### config.mk
export PLATFORM = ihp-sg13g2
export DESIGN_NAME = risc_datapath_flat
export DESIGN_NICKNAME = d
export VERILOG_FILES = /design/src/rtl/risc_datapath_if.sv /design/src/rtl/risc_datapath.sv /design/src/flat_wrapper.sv
export SDC_FILE = /design/constraint.sdc
export NUM_CORES = 1
export LEC_CHECK = 0
export BUFFER_PORTS_ARGS = -buffer_cell sg13g2_buf_4
export CORE_UTILIZATION = 49
export DETAILED_ROUTE_END_ITERATION = 10
export PLACE_DENSITY = 0.86
export SYNTH_ARGS = -nofsm -noshare
export SYNTH_HDL_FRONTEND = slang
export SYNTH_SLANG_ARGS = --single-unit
### constraint.sdc
create_clock -name clk -period 1.6 [get_ports clk]
set_clock_uncertainty 0.2 [all_clocks]
set_input_delay 0.16 -clock clk [delete_from_list [all_inputs] [get_ports clk]]
set_output_delay 0.16 -clock clk [all_outputs]
set_load 0.01 [all_outputs]
### src/rtl/risc_datapath_if.sv
// Controller/memory bus of the accumulator datapath.
// The master modport is the controller/memory side, and the slave modport is the datapath.
interface risc_datapath_if;
  logic       sel, rd, ld_ir, halt, inc_pc, ld_ac, wr, ld_pc, data_e;
  logic [7:0] mem_rdata;
  logic [2:0] phase, opcode;
  logic       zero;
  logic [4:0] mem_addr;
  logic       mem_rd, mem_wr;
  logic [7:0] mem_wdata;
  logic       data_oe;
  logic [4:0] pc;
  logic [7:0] ac;
  logic       halted;

  modport master (
    output sel, rd, ld_ir, halt, inc_pc, ld_ac, wr, ld_pc, data_e, mem_rdata,
    input  phase, opcode, zero, mem_addr, mem_rd, mem_wr, mem_wdata, data_oe,
           pc, ac, halted
  );

  modport slave (
    input  sel, rd, ld_ir, halt, inc_pc, ld_ac, wr, ld_pc, data_e, mem_rdata,
    output phase, opcode, zero, mem_addr, mem_rd, mem_wr, mem_wdata, data_oe,
           pc, ac, halted
  );
endinterface

### src/rtl/risc_datapath.sv
// Accumulator datapath: phase counter, IR, PC, AC and ALU, with a sticky halt.
// The controller decides what happens in each phase; this block only obeys the load enables.
module risc_datapath (
  input logic            clk,
  input logic            rst,
  risc_datapath_if.slave bus
);

  logic [2:0] r_phase;
  logic [7:0] r_ir;
  logic [4:0] r_pc;
  logic [7:0] r_ac;
  logic       r_halted;

  logic [4:0] w_operand;
  logic [2:0] w_opcode;
  logic [7:0] w_alu;

  function automatic logic [7:0] alu(input logic [2:0] op,
                                     input logic [7:0] a,
                                     input logic [7:0] b);
    case (op)
      3'd2:    alu = a + b;
      3'd3:    alu = a & b;
      3'd4:    alu = a ^ b;
      3'd5:    alu = b;
      default: alu = a;
    endcase
  endfunction

  assign w_operand = r_ir[4:0];
  assign w_opcode  = r_ir[7:5];
  assign w_alu     = alu(w_opcode, r_ac, bus.mem_rdata);

  // The halt edge itself still commits its loads; only later edges are frozen.
  always_ff @(posedge clk or posedge rst) begin
    if (rst) begin
      r_phase  <= 3'd0;
      r_ir     <= 8'h00;
      r_pc     <= 5'd0;
      r_ac     <= 8'h00;
      r_halted <= 1'b0;
    end else if (!r_halted) begin
      r_phase <= r_phase + 3'd1;
      if (bus.halt)
        r_halted <= 1'b1;
      if (bus.ld_ir)
        r_ir <= bus.mem_rdata;
      if (bus.ld_pc)
        r_pc <= w_operand;
      else if (bus.inc_pc)
        r_pc <= r_pc + 5'd1;
      if (bus.ld_ac)
        r_ac <= w_alu;
    end
  end

  assign bus.phase     = r_phase;
  assign bus.opcode    = w_opcode;
  assign bus.zero      = (r_ac == 8'h00);
  assign bus.mem_addr  = bus.sel ? r_pc : w_operand;
  assign bus.mem_rd    = bus.rd     & ~r_halted;
  assign bus.mem_wr    = bus.wr     & ~r_halted;
  assign bus.data_oe   = bus.data_e & ~r_halted;
  assign bus.mem_wdata = bus.data_e ? r_ac : 8'h00;
  assign bus.pc        = r_pc;
  assign bus.ac        = r_ac;
  assign bus.halted    = r_halted;

endmodule

### src/flat_wrapper.sv
// flat-port wrapper written by rule: the top's interface ports become plain ports
module risc_datapath_flat 
  (clk, rst, bus_sel, bus_rd, bus_ld_ir, bus_halt, bus_inc_pc, bus_ld_ac, bus_wr, bus_ld_pc, bus_data_e, bus_mem_rdata, bus_phase, bus_opcode, bus_zero, bus_mem_addr, bus_mem_rd, bus_mem_wr, bus_mem_wdata, bus_data_oe, bus_pc, bus_ac, bus_halted);
  risc_datapath_if bus_i ();
  input logic clk;
  input logic rst;
  input wire logic [$bits(bus_i.sel)-1:0] bus_sel;
  input wire logic [$bits(bus_i.rd)-1:0] bus_rd;
  input wire logic [$bits(bus_i.ld_ir)-1:0] bus_ld_ir;
  input wire logic [$bits(bus_i.halt)-1:0] bus_halt;
  input wire logic [$bits(bus_i.inc_pc)-1:0] bus_inc_pc;
  input wire logic [$bits(bus_i.ld_ac)-1:0] bus_ld_ac;
  input wire logic [$bits(bus_i.wr)-1:0] bus_wr;
  input wire logic [$bits(bus_i.ld_pc)-1:0] bus_ld_pc;
  input wire logic [$bits(bus_i.data_e)-1:0] bus_data_e;
  input wire logic [$bits(bus_i.mem_rdata)-1:0] bus_mem_rdata;
  output wire logic [$bits(bus_i.phase)-1:0] bus_phase;
  output wire logic [$bits(bus_i.opcode)-1:0] bus_opcode;
  output wire logic [$bits(bus_i.zero)-1:0] bus_zero;
  output wire logic [$bits(bus_i.mem_addr)-1:0] bus_mem_addr;
  output wire logic [$bits(bus_i.mem_rd)-1:0] bus_mem_rd;
  output wire logic [$bits(bus_i.mem_wr)-1:0] bus_mem_wr;
  output wire logic [$bits(bus_i.mem_wdata)-1:0] bus_mem_wdata;
  output wire logic [$bits(bus_i.data_oe)-1:0] bus_data_oe;
  output wire logic [$bits(bus_i.pc)-1:0] bus_pc;
  output wire logic [$bits(bus_i.ac)-1:0] bus_ac;
  output wire logic [$bits(bus_i.halted)-1:0] bus_halted;
  assign bus_i.sel = bus_sel;
  assign bus_i.rd = bus_rd;
  assign bus_i.ld_ir = bus_ld_ir;
  assign bus_i.halt = bus_halt;
  assign bus_i.inc_pc = bus_inc_pc;
  assign bus_i.ld_ac = bus_ld_ac;
  assign bus_i.wr = bus_wr;
  assign bus_i.ld_pc = bus_ld_pc;
  assign bus_i.data_e = bus_data_e;
  assign bus_i.mem_rdata = bus_mem_rdata;
  assign bus_phase = bus_i.phase;
  assign bus_opcode = bus_i.opcode;
  assign bus_zero = bus_i.zero;
  assign bus_mem_addr = bus_i.mem_addr;
  assign bus_mem_rd = bus_i.mem_rd;
  assign bus_mem_wr = bus_i.mem_wr;
  assign bus_mem_wdata = bus_i.mem_wdata;
  assign bus_data_oe = bus_i.data_oe;
  assign bus_pc = bus_i.pc;
  assign bus_ac = bus_i.ac;
  assign bus_halted = bus_i.halted;
  risc_datapath u_core (.clk(clk), .rst(rst), .bus(bus_i));
endmodule
==> results of run 1 <==
## power by group through the flow
stage | Combinational (uW) | Sequential (uW) | Clock (uW)
after floorplan | 215 | 947 | 0
after CTS | 408 | 930 | 270
final | 411 | 932 | 267
after global routing | 452 | 938 | 295
after detailed placement | 394 | 941 | 0
after global placement | 386 | 940 | 0
## worst min-delay path, delay by kind of cell
family,cells,cell delay (ns)
simple gates,1,0.08
mux,1,0.09
buf+inv,1,0.06
## path summary, 6_finish.rpt
kind	from	end	slack (ns)	cells past startpoint
max reg2reg	u_core.bus.ac[1]$_DFFE_PP0P_	u_core.bus.ac[6]$_DFFE_PP0P_	0.04	8
min reg2reg	u_core.bus.phase[2]$_DFFE_PP0N_	u_core.bus.phase[2]$_DFFE_PP0N_	0.09	1
max	u_core.bus.ac[1]$_DFFE_PP0P_	u_core.bus.ac[6]$_DFFE_PP0P_	0.04	8
min in group asynchronous	rst	u_core.bus.phase[2]$_DFFE_PP0N_	0.12	2
min	bus_ld_ir	u_core.r_ir[2]$_DFFE_PP0P_	0.05	3
max in group asynchronous	rst	u_core.bus.pc[1]$_DFFE_PP0P_	0.84	3
## final cells by class
class,count,area [sq um]
multi-input combinational,183,1890
clock buffer,5,72.6
timing repair buffer,94,1160
sequential,25,1230
clock inverter,3,16.3
inverter,15,81.6
fill,329,2110
## state kept, by name, indices dropped and copies added (netlist names)
| register | count |
|---|---|
| u_core.bus.ac | 8 |
| u_core.r_ir | 8 |
| u_core.bus.pc | 5 |
| u_core.bus.phase | 3 |
| u_core.bus.halted | 1 |
## timing repair
item,4_1_cts,5_1_grt
hold buffers,8,0
resized for setup,0,4
endpoints found under the hold margin,10,0
setup buffers,0,2
setup endpoints to repair,0,3
## cells in the final DEF (no fill, tap or decap)
cell,n
buf_4,60
buf_1,28
a21oi_1,25
dfrbpq_1,24
o21ai_1,23
inv_1,18
nand2_1,16
nor2_1,16
mux2_1,13
and2_1,12
nor3_1,10
nor2b_1,8
a22oi_1,8
dlygate4sd3_1,8
nand3_1,7
or2_1,6
and3_1,5
a221oi_1,5
a21o_1,4
xor2_1,3
nand2b_1,3
nand3b_1,3
xnor2_1,3
nor4_1,3
nand4_1,3
buf_2,3
nand2_2,2
mux2_2,2
nor2b_2,1
or4_1,1
and4_1,1
dfrbpq_2,1
## metal layers
layer   up-vias  GRT usage, %  wire length [microns]
Metal3      101          12.1                   3530
Metal2      874          19.5                   3650
Metal1     1027             -                      -
Metal4        2         0.786                    563
Metal5        -             0                     12
## cell families after synthesis
kind of cell	Yosys count	share of synthesized area, %
simple gates	97	25.8
flops	25	36.2
xor+xnor	6	2.58
buf+inv	31	8.16
mux	15	8.16
compound gates	65	19.1
## stage by stage
step,worst slack [ns],utilization (%)
floorplan,0.0173,-
global placement,0.0216,64.1
detailed placement,-0.00296,64.1
CTS,0.0346,67.4
global route,-0.0600,67.8
finish,0.0373,67.8
==> key figures, run 1 <==
Outcome
  • Status: complete, no violations

STA
  • Relative slew slack: 85.5%
  • Slew Limit Fails: 0
  • Min Hold Slack: 0.0523 ns
  • Final Cycle Share: 97.7%
  • Final Critical Period: 1.56 ns
  • Max-fanout violation count: 0
  • RSZ-0062 raised after global routing: yes
  • Final hold violation count: 0
  • Worst-Margin Slew: 0.363 ns
  • Final setup fails: 0
  • Max Fclk: 640 MHz
  • Setup TNS Final: 0 ns

Placement
  • Placed cell area: 0.00420 sq mm
  • # placed instances: 307
  • PortBufs: 55
  • Placed wire-length estimate: 6.15 mm
  • Placer Congestion: 0.503

Yosys
  • Yosys top cell by area: dfrbpq_1
  • Mapped Cells: 239
  • Flip-flop and latch count after synthesis: 25
  • Yosys warns: 1
  • Primary FF master, synth: dfrbpq_1
  • Synth area leaders: dfrbpq_1, mux2_1, a21oi_1
  • Post-synthesis sequential area ratio: 36.2%
  • Yosys cell types: 30
  • Syn_nets: 258
  • Yosys top cell area share: 36.2%
  • Mean Syn Cell Area: 14.2 sq um
  • Mapped Area: 0.00338 sq mm
  • Most instantiated cells after synthesis: a21oi_1, dfrbpq_1, o21ai_1, nand2_1, nor2_1

CTS
  • Clock Latency Late Sink: 0.20 ns
  • Clk slew on worst S/H paths: 0.05 ns
  • CTS buffer count: 5
  • Maximum root-to-sink buffer count: 2
  • Htree depth: 2
  • TritonCTS clock tree: built
  • CTS sink cnt: 25
  • Clock Tree Root: buf_4

Floorplanning
  • Tap cells: 0
  • Ports: 56
  • Core ar.: 0.00655 sq mm
  • Die Ht: 118 microns
  • Die area: 0.0139 sq mm
  • FP Rows: 21
  • Initial Util: 51.6%
  • Chip width: 118 microns

Critical path
  • Setup crit end kind: flip-flop
  • Critical path's slowest cell: dfrbpq_2
  • Delay-heaviest family, CP: simple AND/OR/NAND/NOR gates
  • Worst Path Max Fanout: 4
  • CP cell instances: a22oi_1 -> or2_1 -> a22oi_1 -> nand3b_1 -> a21oi_1 -> or2_1 -> mux2_1 -> a221oi_1
  • Critical Path RT: 1.46 ns
  • WS Path Type: flip-flop to flip-flop
  • Crit path largest cell delay: 0.20 ns
  • Buf/Inv on CP: 0
  • WP data arrival: 1.42 ns
  • Startpoint Class: flip-flop

Power and ir drop
  • Leak Pwr: 0.165 uW
  • Pwr per Cell Area: 362 mW/mm^2
  • Internal Power: 1230 uW
  • Seq pwr share: 57.9%
  • Logic pwr share: 25.5%
  • Switch Pwr: 381 uW
  • Switch share: 23.7%
  • Tot Pwr: 1610 uW
  • Clock Power Share: 16.6%
  • Peak supply drop: 2.37 mV

GRT
  • Vias in the first global route: 1942
  • Largest net degree at the start of global routing: 9
  • Grt ovf: 0
  • Initial antenna violation count: 0
  • First-pass GRT wire length: 12.4 mm
  • Total Routing Usage GR: 7.83%

Detailed routing
  • Starting DRT DRC Count: 155
  • Via/cell ratio: 6.17
  • DRT Pass-1 Iters: 4
  • Avg WL per Cell: 23.9 microns
  • Post-DRT Antenna Nets: 0
  • Routed via count: 2004
  • DRC viols: 0
  • Final WL: 7.75 mm

Finish
  • Design area: 0.00445 sq mm
  • Layout Nets: 343
  • Area delta synth->final: 31.4%
  • Layout Cells excl Fill: 325
  • Proportion of layout cells with a drive suffix above 1: 21.2%
  • Antenna diodes: 0

Min path
  • Hold Path Class: primary input to flip-flop

Run
  • Max-cap viol count: 0
(Power assumes the default switching activity.)
==> run 2, diff against run 1 <==
CORE_UTILIZATION = 45   (was 49)
PLACE_DENSITY = 0.8   (was 0.86)
==> run 2 against run 1 <==
Against the previous run:
- sequential share of layout area barely moved
- global-route usage fell by 0.48 points
- count of clock-buffer cells in the layout stayed put
- clock power about the same
- die area is 6.2% higher
- routed wire length grew 0.58%
- worst setup slack worse by 0.0092 ns
- critical endpoint unchanged
- highest routed layer is now Metal4
==> key figures, run 2 (synthesized netlist as in run 1, its figures left out) <==
GRT
  • Total Routing Usage GR: 7.35%
  • Vias in the first global route: 1891
  • Largest net degree at the start of global routing: 9
  • Initial antenna violation count: 0
  • First-pass GRT wire length: 12.2 mm
  • Grt ovf: 0

CTS
  • Htree depth: 2
  • Clock Latency Late Sink: 0.20 ns
  • TritonCTS clock tree: built
  • Clock Tree Root: buf_4
  • Maximum root-to-sink buffer count: 2
  • CTS sink cnt: 25
  • CTS buffer count: 5
  • Clk slew on worst S/H paths: 0.05 ns

Finish
  • Most common cell after layout, fill and taps aside: buf_4
  • Proportion of layout cells with a drive suffix above 1: 21.0%
  • Area delta synth->final: 31.2%
  • Layout Nets: 342
  • Antenna diodes: 0
  • Layout Cells excl Fill: 324
  • Most frequent cells in the layout: buf_4, buf_1, a21oi_1, dfrbpq_1, o21ai_1
  • Design area: 0.00444 sq mm

Floorplanning
  • Initial Util: 47.1%
  • Core ar.: 0.00719 sq mm
  • Tap cells: 0
  • FP Rows: 22
  • Die Ht: 122 microns
  • Ports: 56
  • Die area: 0.0148 sq mm
  • Chip width: 122 microns

Critical path
  • Worst Path Max Fanout: 4
  • Critical Path RT: 1.46 ns
  • Setup crit end kind: flip-flop
  • WS Path Type: flip-flop to flip-flop
  • Critical Path Source: u_core.bus.ac[1]$_DFFE_PP0P_
  • WP data arrival: 1.43 ns
  • Startpoint Class: flip-flop
  • Reg2reg start: u_core.bus.ac[1]$_DFFE_PP0P_

STA
  • Final setup fails: 0
  • Max-fanout violation count: 0
  • Max Fclk: 636 MHz
  • Worst-Margin Slew: 0.314 ns
  • RSZ-0062 raised after global routing: yes
  • Final hold violation count: 0
  • Relative slew slack: 87.5%
  • Final Critical Period: 1.57 ns
  • Final Cycle Share: 98.2%
  • Slew Limit Fails: 0

Placement
  • Placed wire-length estimate: 6.20 mm
  • PortBufs: 55
  • # placed instances: 306
  • Placer Congestion: 0.498
  • Placed cell area: 0.00419 sq mm

Power and ir drop
  • Pwr per Cell Area: 364 mW/mm^2
  • Leak Pwr: 0.204 uW
  • Peak supply drop: 2.59 mV

Detailed routing
  • Post-DRT Antenna Nets: 0
  • Routed via count: 1962
  • Metal4 wire len: 260 microns
  • Via/cell ratio: 6.06
  • Starting DRT DRC Count: 105
  • DRC viols: 0
  • Avg WL per Cell: 24.1 microns
  • Metal3 Wirelength: 3.37 mm
  • Top sig layer: Metal4
  • Metal2 wire length: 4.17 mm
  • DRT Pass-1 Iters: 4
  • Final WL: 7.80 mm

Min path
  • HP Start: bus_ld_ir
  • Hold Path Class: primary input to flip-flop

Outcome
  • Status: complete, no violations

Run
  • Max-cap viol count: 0
## run 2: changes by cell type in the layout (fill, tap and decap cells not counted), sizes merged
cell  previous run  this run
buf             91        90
## run 2: layer usage
layer,vias up,global-route usage [%]
Metal5,-,0
Metal4,0,0.0643
Metal3,52,11.2
Metal2,882,19.0
Metal1,1028,-
## run 2: through the flow
step                setup slack, ns    TNS, ns  util [%]  hold slack (ns)  power [uW]
floorplan                    0.0173          0         -           0.0556        1160
global placement             0.0291          0      58.4           0.0718        1330
detailed placement        -0.000851  -0.000851      58.4           0.0769        1340
CTS                          0.0170          0      61.4           0.0413        1610
global route                -0.0523     -0.102      61.8           0.0330        1690
finish                       0.0281          0      61.8           0.0441        1620
## run 2: path summary, 6_finish.rpt
path / to / slack, ns / cells past startpoint
min reg2reg: u_core.bus.phase[2]$_DFFE_PP0N_ / 0.10 / 1
min: u_core.r_ir[4]$_DFFE_PP0P_ / 0.04 / 3
min in group asynchronous: u_core.bus.phase[0]$_DFFE_PP0N_ / 0.14 / 2
max: u_core.bus.ac[6]$_DFFE_PP0P_ / 0.03 / 8
max reg2reg: u_core.bus.ac[6]$_DFFE_PP0P_ / 0.03 / 8
max in group asynchronous: u_core.bus.ac[1]$_DFFE_PP0P_ / 0.76 / 3
## run 2: what timing repair did
item | in CTS | in global routing
hold buffers | 8 | 0
setup buffers | 0 | 2
endpoints found under the setup margin | 0 | 4
endpoints found under the hold margin | 10 | 0
gates resized for setup | 0 | 3
## run 2: worst max-delay path, cell delays in order (launching register included)
cell and delay (ns):
dfrbpq_2 0.20, a22oi_1 0.06, or2_1 0.15, a22oi_1 0.12
nand3b_1 0.19, a21oi_1 0.10, or2_1 0.11, mux2_1 0.17
a221oi_1 0.13
## run 2: cell type report
cell class              instances  area [sq um]
fillers                       374          2750
flip-flops and latches         25          1230
inverters                      15          81.6
clock inverters                 3          16.3
multi-input cells             183          1890
clock buffers                   5          72.6
repair buffers                 93          1150
## run 2: report_power, final
part / total (uW) / switching (uW) / internal (uW)
sequential: 931 / 38.0 / 893
clock: 268 / 147 / 121
combinational: 415 / 201 / 214
total: 1620 / 386 / 1230
